File: config.mk
export PLATFORM = ihp-sg13g2
export DESIGN_NAME = uart_rx_fifo
export DESIGN_NICKNAME = d
export VERILOG_FILES = /design/src/rtl/uart_rx_fifo.sv
export SDC_FILE = /design/constraint.sdc
export NUM_CORES = 1
export LEC_CHECK = 0
export ABC_AREA = 1
export BUFFER_PORTS_ARGS = -buffer_cell sg13g2_buf_2
export CORE_UTILIZATION = 40
export DETAILED_ROUTE_END_ITERATION = 8
export GPL_TIMING_DRIVEN = 1
export SKIP_LAST_GASP = 1
export SLEW_MARGIN = 30
export SYNTH_ARGS = -nofsm -noshare
export SYNTH_HDL_FRONTEND = slang
export SYNTH_SLANG_ARGS = --single-unit
File: constraint.sdc
create_clock -name clk_i -period 2.7 [get_ports clk_i]
set_clock_uncertainty 0.1 [all_clocks]
set_input_delay 0.405 -clock clk_i [delete_from_list [all_inputs] [get_ports clk_i]]
set_output_delay 0.405 -clock clk_i [all_outputs]
set_load 0.005 [all_outputs]
File: src/rtl/uart_rx_fifo.sv
// uart_rx_fifo
//   UART receiver (8N1, LSB first, idle high) with 3-sample mid-bit majority
//   voting, feeding a first-word-fall-through byte FIFO drained by valid/ready.
//
// Ports
//   clk_i             system clock, rising edge
//   rst_i             asynchronous, active-high reset
//   uart_rx_data_i    raw serial line, asynchronous to clk_i
//   data_o            FIFO head byte (0x00 while empty)
//   valid_o           FIFO not empty
//   ready_i           consumer accepts head; pop on valid_o & ready_i
//   fifo_count_o      bytes currently stored
//   uart_rx_active_o  frame reception in progress
//   frame_err_o       one-cycle pulse: stop bit sampled low
//   overrun_err_o     one-cycle pulse: good byte dropped, FIFO full
//
// Receive FSM
//   state      | meaning
//   -----------+-------------------------------------------------------
//   IDLE       | line high, waiting for a start edge
//   START      | qualifying the start bit at half a bit period
//   DATA       | sampling 8 data bits, one per bit period
//   STOP       | sampling the stop bit; push byte or flag framing error
//   WAIT_HIGH  | after a framing error, hold off until the line is high
`timescale 1ns/1ps

module uart_rx_fifo #(
    parameter int CLKS_PER_BIT = 16,
    parameter int FIFO_DEPTH   = 8
) (
    input  logic                        clk_i,
    input  logic                        rst_i,
    input  logic                        uart_rx_data_i,
    output logic [7:0]                  data_o,
    output logic                        valid_o,
    input  logic                        ready_i,
    output logic [$clog2(FIFO_DEPTH):0] fifo_count_o,
    output logic                        uart_rx_active_o,
    output logic                        frame_err_o,
    output logic                        overrun_err_o
);

    localparam int CNT_W  = $clog2(CLKS_PER_BIT);
    localparam int PTR_W  = $clog2(FIFO_DEPTH);
    localparam int FCNT_W = PTR_W + 1;

    localparam logic [CNT_W-1:0]  HALF_LAST = CNT_W'(CLKS_PER_BIT / 2 - 1);
    localparam logic [CNT_W-1:0]  BIT_LAST  = CNT_W'(CLKS_PER_BIT - 1);
    localparam logic [FCNT_W-1:0] DEPTH     = FCNT_W'(FIFO_DEPTH);

    typedef enum logic [2:0] {
        ST_IDLE,
        ST_START,
        ST_DATA,
        ST_STOP,
        ST_WAIT_HIGH
    } state_t;

    // ------------------------------------------------------------------
    // Line conditioning
    // ------------------------------------------------------------------
    logic       sync1_q, sync1_d;
    logic       sync2_q, sync2_d;
    logic [2:0] hist_q,  hist_d;
    logic       maj;

    always_comb begin
        sync1_d = uart_rx_data_i;
        sync2_d = sync1_q;
        hist_d  = {hist_q[1:0], sync2_q};
    end

    assign maj = (hist_q[0] & hist_q[1]) | (hist_q[0] & hist_q[2]) |
                 (hist_q[1] & hist_q[2]);

    always_ff @(posedge clk_i or posedge rst_i) begin
        if (rst_i) begin
            sync1_q <= 1'b1;
            sync2_q <= 1'b1;
            hist_q  <= 3'b111;
        end else begin
            sync1_q <= sync1_d;
            sync2_q <= sync2_d;
            hist_q  <= hist_d;
        end
    end

    // ------------------------------------------------------------------
    // Receive FSM
    // ------------------------------------------------------------------
    state_t           state_q, state_d;
    logic [CNT_W-1:0] cnt_q, cnt_d;
    logic [2:0]       bit_idx_q, bit_idx_d;
    logic [7:0]       shreg_q, shreg_d;
    logic             frame_err_q, frame_err_d;
    logic             push;

    always_ff @(posedge clk_i or posedge rst_i) begin
        if (rst_i) begin
            state_q     <= ST_IDLE;
            cnt_q       <= '0;
            bit_idx_q   <= '0;
            shreg_q     <= '0;
            frame_err_q <= 1'b0;
        end else begin
            state_q     <= state_d;
            cnt_q       <= cnt_d;
            bit_idx_q   <= bit_idx_d;
            shreg_q     <= shreg_d;
            frame_err_q <= frame_err_d;
        end
    end

    always_comb begin
        state_d     = state_q;
        cnt_d       = cnt_q + CNT_W'(1);
        bit_idx_d   = bit_idx_q;
        shreg_d     = shreg_q;
        frame_err_d = 1'b0;
        push        = 1'b0;

        case (state_q)
            ST_IDLE: begin
                if (!sync2_q) state_d = ST_START;
            end
            ST_START: begin
                if (cnt_q == HALF_LAST) begin
                    bit_idx_d = '0;
                    // A start bit that has gone high again by mid-bit is a glitch.
                    state_d   = maj ? ST_IDLE : ST_DATA;
                end
            end
            ST_DATA: begin
                if (cnt_q == BIT_LAST) begin
                    shreg_d[bit_idx_q] = maj;
                    bit_idx_d          = bit_idx_q + 3'd1;
                    // Stays in DATA between bits, so restart the bit timer here.
                    cnt_d              = '0;
                    if (bit_idx_q == 3'd7) state_d = ST_STOP;
                end
            end
            ST_STOP: begin
                if (cnt_q == BIT_LAST) begin
                    if (maj) begin
                        push    = 1'b1;
                        state_d = ST_IDLE;
                    end else begin
                        frame_err_d = 1'b1;
                        state_d     = ST_WAIT_HIGH;
                    end
                end
            end
            ST_WAIT_HIGH: begin
                if (sync2_q) state_d = ST_IDLE;
            end
            default: state_d = ST_IDLE;
        endcase

        if (state_d != state_q) cnt_d = '0;
    end

    // ------------------------------------------------------------------
    // FIFO
    // ------------------------------------------------------------------
    logic [7:0]        mem_q [FIFO_DEPTH];
    logic [7:0]        mem_d [FIFO_DEPTH];
    logic [PTR_W-1:0]  wr_ptr_q, wr_ptr_d;
    logic [PTR_W-1:0]  rd_ptr_q, rd_ptr_d;
    logic [FCNT_W-1:0] count_q, count_d;
    logic              overrun_err_q, overrun_err_d;
    logic              full, not_empty, pop, push_ok;

    assign not_empty = (count_q != '0);
    assign full      = (count_q == DEPTH);
    assign pop       = not_empty & ready_i;
    // When full, a simultaneous pop frees the slot the push lands in.
    assign push_ok   = push & (~full | pop);

    always_comb begin
        mem_d         = mem_q;
        wr_ptr_d      = wr_ptr_q;
        rd_ptr_d      = rd_ptr_q;
        count_d       = count_q;
        overrun_err_d = push & full & ~pop;

        if (push_ok) begin
            mem_d[wr_ptr_q] = shreg_q;
            wr_ptr_d        = wr_ptr_q + PTR_W'(1);
        end
        if (pop) rd_ptr_d = rd_ptr_q + PTR_W'(1);

        case ({push_ok, pop})
            2'b10:   count_d = count_q + FCNT_W'(1);
            2'b01:   count_d = count_q - FCNT_W'(1);
            default: count_d = count_q;
        endcase
    end

    // Storage is not reset; data_o is masked while empty instead.
    always_ff @(posedge clk_i) begin
        mem_q <= mem_d;
    end

    always_ff @(posedge clk_i or posedge rst_i) begin
        if (rst_i) begin
            wr_ptr_q      <= '0;
            rd_ptr_q      <= '0;
            count_q       <= '0;
            overrun_err_q <= 1'b0;
        end else begin
            wr_ptr_q      <= wr_ptr_d;
            rd_ptr_q      <= rd_ptr_d;
            count_q       <= count_d;
            overrun_err_q <= overrun_err_d;
        end
    end

    // ------------------------------------------------------------------
    // Outputs
    // ------------------------------------------------------------------
    assign data_o           = not_empty ? mem_q[rd_ptr_q] : 8'h00;
    assign valid_o          = not_empty;
    assign fifo_count_o     = count_q;
    assign uart_rx_active_o = (state_q == ST_START) || (state_q == ST_DATA) ||
                              (state_q == ST_STOP);
    assign frame_err_o      = frame_err_q;
    assign overrun_err_o    = overrun_err_q;

endmodule

### Word-level counts from Yosys, hierarchy flattened

Cells that the tools add are included.

| word-level totals | value |
|---|---|
| register bits | 99 |
| input bits | 4 |
| output and inout port bits | 16 |
| word-level logic and storage cells | 100 |

| cells by class | value |
|---|---|
| $add $sub $neg | 6 |
| magnitude comparators | 5 |
| equal/unequal tests | 13 |
| muxes and demuxes | 32 |
| bitwise gates (word level) | 14 |
| reduce and logical (&&, ||, !) cells | 10 |

Operators with widths:

| operator | number |
|---|---|
| $bwmux W64 | 1 |
| $mux W8 | 4 |
| $mux W3 | 9 |
| $bmux W8 S3 | 1 |
| $demux W8 S3 | 1 |
| $pmux W3 S5 | 1 |
| $mux W4 | 3 |
| $add A3 B1 Y3 const B | 3 |
| $add A4 B1 Y4 const B | 2 |
| $bwmux W8 | 1 |
| $eq A4 B4 Y1 const B | 2 |
| $ge A4 B4 Y1 const B | 2 |
| $not A3 Y4 | 2 |
| $pmux W4 S2 | 1 |
| $and A1 B1 Y1 | 7 |
| $mux W1 | 7 |
| $eq A3 B2 Y1 const B | 2 |
| $eq A3 B3 Y1 const B | 2 |
| $pmux W3 S2 | 1 |
| $eq A4 B3 Y1 const B | 1 |
| $lt A3 B4 Y1 const B | 1 |
| $lt A4 B1 Y1 const B | 1 |
| $ne A2 B2 Y1 const B | 2 |
| $reduce_bool A2 Y1 | 2 |
| other kinds (16) | 21 |

### Logic depth before layout (Yosys ltp)

Gate-level depths: netlist of the first run.

| logic depth | value |
|---|---|
| depth after elaboration | 9 |
| depth in mapped cells | 13 |
| mapped depth without buffers | 12 |

### Worst setup path after synthesis of the first run

No wires, ideal clock.

| path | value |
|---|---|
| path kind | reg-to-output |
| from | register rd_ptr_q[0] |
| to | output port data_o[0] |
| arrival | 0.918 ns |
| required time | 2.195 ns |
| slack | 1.277 ns |
| cell stages (with the launch flop) | 7 |
| path buffers | 2 |
| cell sequence | dfrbpq_1 buf_1 nor2_1 buf_1 a22oi_1 nand3_1 and3_1 |

| between the ends | value |
|---|---|
| longest elaborated chain between the ends | 5 |

Ends and longest elaborated chain:

| what | line | RTL |
|---|---|---|
| from (decl) | 168 | `logic [PTR_W-1:0] rd_ptr_q, rd_ptr_d;` |
| from (signal assigned) | 212 | `rd_ptr_q <= rd_ptr_d;` |
| $not A3 Y4 (not written as such) | 221 | `assign data_o = not_empty ? mem_q[rd_ptr_q] : 8'h00;` |
| $bmux W8 S3 | 221 |  |
| $mux W8 (not written as such) (2 in series) | 221 |  |
| $mux W8 | 221 |  |
| to (decl) | 34 | `output logic [7:0] data_o,` |

No other way between the ends. The select of a mux whose other input is x is not followed.

### Worst setup path in the final report of the first run

| path | value |
|---|---|
| from | register rd_ptr_q[0] |
| to | output port data_o[7] |

Same word-level chain as after synthesis.

==> results.cfg, run 1 <==
[drt]
viasPerCell = 5.65
first_pass_iters = 4
vias = 3546
wire_per_inst_um = 20.9
routed_wl_um = 13100
drc = 0
drtIter0Drc = 181
antenna_left = 0

[cts]
cts_buffers = 17
clk_latency_ns = 0.29
cts-root-buf = buf_8
clock_sinks = 99
holdBufCountCts = 0
tritoncts = built
cts_setup_buffers = 0
cts-resized-gates = 0
clk_pin_slew_worst_paths_ns = 0.03
max-clock-path-buffers = 2
htree_levels = 4

[setup_path]
worstSetupEndpointType = output port
critical_path_required_ns = 2.19
cpMaxStageDelayCell = dfrbpq_1
max_stage_delay_ns = 0.23
start_kind = register
crit_chain = buf_1 > inv_1 > buf_1 > nand2b_1 > nand3_1 > nand3_1 > and3_1 > buf_2
crit_buf_inv = 4
critPathArrivalTime_ns = 1.42
critPathKind = reg2out
crit_family = buffers and inverters
critPathMaxFanout = 8

[sta]
setup_tns_ns = 0
setup_viol = 0
period_minus_slack_ns = 1.92
slew_violations = 0
rsz0062_at_grt = no
hold_viol_final = 0
period_share_pct = 71.2
tightestPinTransition_ns = 0.259
fanout_violations = 1
fmax_mhz = 520
slew_headroom_pct = 89.7

[status]
outcome = complete, but fails checks
violations = fanout limit

[place]
placed_area_um2 = 9040
portBuffers = 19
hpwl_um = 9900
gp_congestion = 0.466

[power]
seqPwrFrac_pct = 51.5
peakVddDrop_mv = 11.4
switching_share_pct = 21.3
power.switching_w = 0.000887
intPower_w = 0.00328
p_leak_nw = 742
cellPowerDensity_nw_per_um2 = 423
pwr-share-comb_pct = 16.3
clockPowerShare_pct = 32.2
finalPower_w = 0.00417

[floorplan]
die_x_um = 181
die_y_um = 181
nWellTaps = 0
rows = 38
die_area_um2 = 32700
num_io_pins = 20
core_region_area_um2 = 20900
start_util_pct = 40.8

[cells_and_area]
syn2layout_area_growth_pct = 15.8
fin_area_um2 = 9860
final_cell_mix = 99 x dfrbpq_1, 87 x nand2_1, 75 x o21ai_1, 64 x tiehi
drive_above_1_share_pct = 8.76
insertedDiodeCount = 0
final_common_cell = dfrbpq_1
nets = 621
multiInputGateArea_um2 = 3090
regArea_um2 = 4850
fillers = 1213

[global_route]
grt_pass1_vias = 3586
track_usage_pct = 5.82
grt_max_degree = 17
grt_first_pass_wirelength_um = 22100
overflow = 0
antenna_found_initial = 0

[synthesis]
avgSynthCellArea_um2 = 17.0
synth.top_cells.by_area = dfrbpq_1 57%, o21ai_1 8.0%, nand2_1 7.4%
synth_top_area_share_pct = 56.9
ys_types = 30
ys_seq_area_share_pct = 56.9
ys_warn_count = 1
syn_area_um2 = 8520
synthCells = 502
yosys.area.top_type = dfrbpq_1
synth-seq-cells = 99

[worst_hold_path]
hp-class = reg2reg

[job]
maxCapViolations = 0
## routing by layer
metal	routed length (µm)	track usage, %
Metal2	6990	14.6
Metal3	5810	9.30
Metal4	316	0
Metal5	9	0
## power by group through the flow
stage / clock network (W) / logic (W) / registers, W
after floorplan: 0 / 0.000458 / 0.00215
after global placement: 0 / 0.000672 / 0.00216
after detailed placement: 0 / 0.000681 / 0.00217
after CTS: 0.00137 / 0.000686 / 0.00215
after global routing: 0.00143 / 0.000778 / 0.00216
final: 0.00134 / 0.000680 / 0.00215
## worst paths after layout
kind,startpoint,end,slack (ns),cells past startpoint
max in group asynchronous,rst_i,shreg_q[6],1.72,4
min,sync1_q,sync2_q,0.1,0
min in group asynchronous,rst_i,sync1_q,0.28,2
min reg2reg,sync1_q,sync2_q,0.1,0
max reg2reg,cnt_q[0],mem_q[3],0.92,9
max,rd_ptr_q[0],data_o[7],0.78,8
## registers in the layout (all words and copies together) (netlist names), 4 cells and up
name	flops
mem_q	64
shreg_q	8
cnt_q	4
fifo_count_o	4
## kinds of logic after synthesis
kind of cell           share of synthesized area, %
AND/OR/NAND/NOR                                23.1
AO/OA/AOI/OAI                                  11.3
flip-flops                                     56.9
buffers and inverters                          6.73
XOR/XNOR                                       1.70
multiplexers                                  0.213
other                                        0.0852
## stage by stage
| stage | instances | hold WS (ns) | setup slack [ns] | util, % |
|---|---|---|---|---|
| 5_1_grt | 628 | 0.0965 | 0.611 | 47.2 |
| 6_report | 628 | 0.0954 | 0.778 | 47.2 |
| 2_1_floorplan | 565 | 0.0836 | 1.28 | - |
| 4_1_cts | 628 | 0.0971 | 0.746 | 47.2 |
| 3_3_place_gp | 598 | 0.0873 | 1.03 | 43.3 |
| 3_5_place_dp | 598 | 0.0891 | 0.941 | 43.3 |
## layout make-up
cell class	count	area share [%]
Clock buffer	17	7.60
Clock inverter	13	0.717
Inverter	37	2.08
Multi-Input combinational cell	343	31.3
Sequential cell	99	49.2
Tie cell	64	4.71
Timing Repair Buffer	55	4.40
## synthesized netlist by cell type, drive strengths merged
cell type	n
dfrbpq	99
nand2	97
o21ai	75
nand3	48
inv	37
nand2b	35
buf	22
nor2	20
a21oi	16
a22oi	10
nor2b	9
nor3	9
and3	8
xnor2	8
xor2	2
a21o	1
a221oi	1
and2	1
mux2	1
nand4	1
or2	1
tiehi	1
(Power assumes the default switching activity.)
==> inputs of run 2 (changes only) <==
clock period = 1.6 ns   (was 2.7 ns; I/O delays follow)
==> results.cfg, run 2 (synthesized netlist as in run 1, its figures left out) <==
[floorplan]
die_area_um2 = 32700
start_util_pct = 40.8
num_io_pins = 20
rows = 38
die_x_um = 181
nWellTaps = 0
die_y_um = 181
core_region_area_um2 = 20900

[power]
clockPowerShare_pct = 31.7
pwr-share-comb_pct = 17.4
cellPowerDensity_nw_per_um2 = 705
power.switching_w = 0.00155
peakVddDrop_mv = 6.35
intPower_w = 0.00561
seqPwrFrac_pct = 50.9
switching_share_pct = 21.7
p_leak_nw = 728

[sta]
fanout_violations = 1
hold_viol_final = 0
layout_setup_ws_ns = 0.0616
slew_headroom_pct = 90.0
tightestPinTransition_ns = 0.250
rsz0062_at_grt = yes
setup_viol = 0
slew_violations = 0
fmax_mhz = 650
setup_tns_ns = 0
period_share_pct = 96.1
period_minus_slack_ns = 1.54

[cells_and_area]
regMostFlops = mem_q
final_common_cell = dfrbpq_1
nets = 642
insertedDiodeCount = 0
syn2layout_area_growth_pct = 19.1
stdcell_count = 649
fin_area_um2 = 10100
multiInputGateArea_um2 = 3120
fillers = 1193
largest_reg_flops = 64
drive_above_1_share_pct = 13.6
final_util_pct = 48.6
final_cell_mix = 98 x dfrbpq_1, 86 x nand2_1, 75 x o21ai_1, 64 x tiehi, 48 x nand3_1
regArea_um2 = 4850
top_regs = mem_q x64, shreg_q x8

[place]
hpwl_um = 10300
placedCellCount = 603
gp_congestion = 0.464
placed_area_um2 = 9090
pre_cts_ws_ns = -0.00665
portBuffers = 19

[status]
outcome = complete, but fails checks
violations = fanout limit

[worst_hold_path]
hp-class = in2reg
hold_depth = 4

[setup_path]
critPathKind = reg2reg
critPathMaxFanout = 7
critical_path_required_ns = 1.67
critPathArrivalTime_ns = 1.60
start_kind = register
r2r_cells = 10
worstSetupEndpointType = register

[cts]
tritoncts = built
clock_sinks = 99
cts_buffers = 17
cts-root-buf = buf_8
htree_levels = 4
clk_pin_slew_worst_paths_ns = 0.03
max-clock-path-buffers = 2
clk_latency_ns = 0.30

[global_route]
grt_pass1_vias = 3667
antenna_found_initial = 0
grt_first_pass_wirelength_um = 22600
track_usage_pct = 5.92
grt_max_degree = 17
overflow = 0

[drt]
wire_per_inst_um = 21.8
routed_wl_um = 14200
first_pass_iters = 4
antenna_left = 0
viasPerCell = 5.61
vias = 3641
drc = 0
drtIter0Drc = 196

[job]
maxCapViolations = 0
[run 2: repair_timing]
action,in CTS,in global routing
cloned,0,0
pin swaps,1,7
setup buffers,2,13
resized for setup,6,24
hold buffers,1,0
endpoints found under the hold margin,1,0
endpoints found under the setup margin,9,61
[run 2: worst max-delay path, stage by stage (launching register included)]
cell and delay (ns):
dfrbpq_1 0.20, inv_1 0.08, nor3_2 0.13, nand3_1 0.16, nor2b_2 0.10, inv_2 0.06, nor2_2 0.11, buf_1 0.11
nand2_2 0.13, buf_4 0.14, o21ai_1 0.09
[run 2: metal layers]
metal | track usage [%] | vias to the layer above | routed length (µm)
Metal5 | 0 | - | 2
Metal4 | 0.109 | 2 | 391
Metal3 | 9.68 | 73 | 6320
Metal2 | 14.4 | 1603 | 7450
Metal1 | - | 1963 | -
[run 2: final timing paths]
check,start,slack [ns],endpoint
worst max-delay path,state_q[0],0.06,mem_q[42]
worst min-delay path,ready_i,0.08,overrun_err_o
worst max register to register,state_q[0],0.06,mem_q[42]
worst min register to register,sync1_q,0.10,sync2_q
max in group asynchronous,rst_i,0.79,fifo_count_o[1]
min in group asynchronous,rst_i,0.21,cnt_q[1]
[run 2: per-stage QoR]
| stage | power, W | hold slack, ns |
|---|---|---|
| 3_3_place_gp | 0.00478 | 0.0887 |
| 6_report | 0.00716 | 0.0795 |
| 2_1_floorplan | 0.00440 | 0.0836 |
| 3_5_place_dp | 0.00480 | 0.0877 |
| 4_1_cts | 0.00712 | 0.0697 |
| 5_1_grt | 0.00746 | 0.0767 |
[run 2: cell type report]
| class | count | share of cell area, % |
|---|---|---|
| clock buffers | 17 | 7.38 |
| clock inverters | 13 | 0.697 |
| inverters | 37 | 2.07 |
| multi-input cells | 343 | 30.7 |
| flip-flops and latches | 99 | 47.8 |
| tie cells | 64 | 4.58 |
| repair buffers | 76 | 6.74 |
[run 2: power by group through the flow]
stage               Combinational, W  Sequential [W]  Clock, W
finish                       0.00124         0.00365   0.00227
detailed placement           0.00114         0.00366         0
floorplan                   0.000773         0.00363         0
global placement             0.00113         0.00365         0
global route                 0.00139         0.00366   0.00241
CTS                          0.00117         0.00363   0.00232
==> inputs of run 3 (changes only) <==
--- a/config.mk
+++ b/config.mk
@@ -9,3 +9,3 @@
 export BUFFER_PORTS_ARGS = -buffer_cell sg13g2_buf_2
-export CORE_UTILIZATION = 40
+export CORE_UTILIZATION = 29
 export DETAILED_ROUTE_END_ITERATION = 8
==> constraint.sdc (replaced) <==
create_clock -name clk_i -period 1.6 [get_ports clk_i]
set_clock_uncertainty 0.1 [all_clocks]
set_input_delay 0.08 -clock clk_i [delete_from_list [all_inputs] [get_ports clk_i]]
set_output_delay 0.08 -clock clk_i [all_outputs]
set_load 0.005 [all_outputs]
==> results.cfg, run 3 (synthesized netlist as in run 1, its figures left out) <==
[cells_and_area]
syn2layout_area_growth_pct = 18.1
insertedDiodeCount = 0
nets = 639
drive_above_1_share_pct = 10.5
final_common_cell = dfrbpq_1
stdcell_count = 646
final_cell_mix = 98 x dfrbpq_1, 87 x nand2_1, 75 x o21ai_1, 64 x tiehi
largest_reg_flops = 64
top_regs = mem_q x64, shreg_q x8
regMostFlops = mem_q

[place]
portBuffers = 19
gp_congestion = 0.478
hpwl_um = 10200
placedCellCount = 605

[cts]
clk_latency_ns = 0.29
cts_buffers = 17
htree_levels = 4
cts-root-buf = buf_8
clk_pin_slew_worst_paths_ns = 0.03
clock_sinks = 99
tritoncts = built
max-clock-path-buffers = 2

[setup_path]
worst-path-stages = 7
critPathArrivalTime_ns = 1.30
critPathKind = reg2out
max_stage_delay_ns = 0.23
crit_chain = inv_1 > buf_1 > nand2b_1 > nand3_1 > nand3_1 > and3_1 > buf_2
start_kind = register
crit_family = simple AND/OR/NAND/NOR gates
crit_buf_inv = 3
critPathMaxFanout = 8
critical_path_required_ns = 1.42
worstSetupEndpointType = output port
cpMostUsedCell = nand3_1
cpMaxStageDelayCell = dfrbpq_1
r2r_cells = 10

[global_route]
track_usage_pct = 4.53
grt_max_degree = 17
grt_first_pass_wirelength_um = 21900
antenna_found_initial = 0
overflow = 0
grt_pass1_vias = 3582

[floorplan]
core_region_area_um2 = 28400
start_util_pct = 30.0
die_y_um = 206
die_x_um = 206
nWellTaps = 0
die_area_um2 = 42600
rows = 44
num_io_pins = 20

[status]
outcome = complete, but fails checks
violations = fanout limit

[sta]
slew_violations = 0
tightestPinTransition_ns = 0.242
period_share_pct = 92.6
fmax_mhz = 675
fanout_violations = 1
setup_tns_ns = 0
hold_viol_final = 0
rsz0062_at_grt = yes
slew_headroom_pct = 90.4
period_minus_slack_ns = 1.48
setup_viol = 0

[worst_hold_path]
hold_depth = 0
hp-class = reg2reg

[drt]
drtIter0Drc = 116
wl_metal2_um = 6810
wl_metal3_um = 6830
antenna_left = 0
viasPerCell = 5.50
wire_per_inst_um = 21.5
wl_metal4_um = 236
first_pass_iters = 7
vias = 3555
drc = 0
routed_wl_um = 13900

[power]
p_leak_nw = 1190
finalPower_w = 0.00712
cellPowerDensity_nw_per_um2 = 707
peakVddDrop_mv = 6.71

[job]
maxCapViolations = 0
[run 3: cell count changes in the layout (fill, tap and decap cells not counted), sizes merged]
cell / before / now
buf: 92 / 87
dlygate4sd3: 1 / 3
[run 3: stage by stage]
step / utilization [%] / worst slack [ns] / hold slack, ns / area, µm²
global placement: 32.0 / 0.0922 / 0.0905 / 9100
finish: 35.4 / 0.119 / 0.0952 / 10100
CTS: 35.1 / 0.0380 / 0.0973 / 9970
global route: 35.4 / -0.0594 / 0.100 / 10100
detailed placement: 32.0 / 0.0518 / 0.0888 / 9100
floorplan: - / 0.218 / 0.0308 / 8980
[run 3: final timing paths]
path | startpoint | endpoint | slack, ns
max | rd_ptr_q[0] | data_o[0] | 0.12
min | sync1_q | sync2_q | 0.1
max reg2reg | cnt_q[1] | mem_q[17] | 0.12
min reg2reg | sync1_q | sync2_q | 0.1
max in group asynchronous | rst_i | bit_idx_q[1] | 0.61
min in group asynchronous | rst_i | cnt_q[2] | 0.35
[run 3: power by group]
part | switching (W) | internal [W]
clock network | 0.000755 | 0.00152
registers | 0.0000943 | 0.00354
logic | 0.000710 | 0.000496
[run 3: area by class of cell]
type	count	area, µm²
Multi-Input combinational cell	343	3100
Inverter	37	205
Sequential cell	99	4850
Clock inverter	13	70.8
Timing Repair Buffer	73	628
Fill cell	1831	18400
Tie cell	64	464
Clock buffer	17	749
[run 3: what timing repair did]
| action | CTS | global route |
|---|---|---|
| hold buffers | 3 | 0 |
| gates resized for setup | 0 | 11 |
| setup buffers | 0 | 8 |
| setup endpoints to repair | 0 | 60 |
| hold endpoints to repair | 5 | 0 |
[run 3: metal layers]
metal | vias up | global-route usage, % | share of wire [%]
Metal1 | 1960 | - | -
Metal2 | 1555 | 10.0 | 49
Metal3 | 40 | 8.22 | 49
Metal4 | 0 | 0 | 1.7
Metal5 | - | 0 | 0
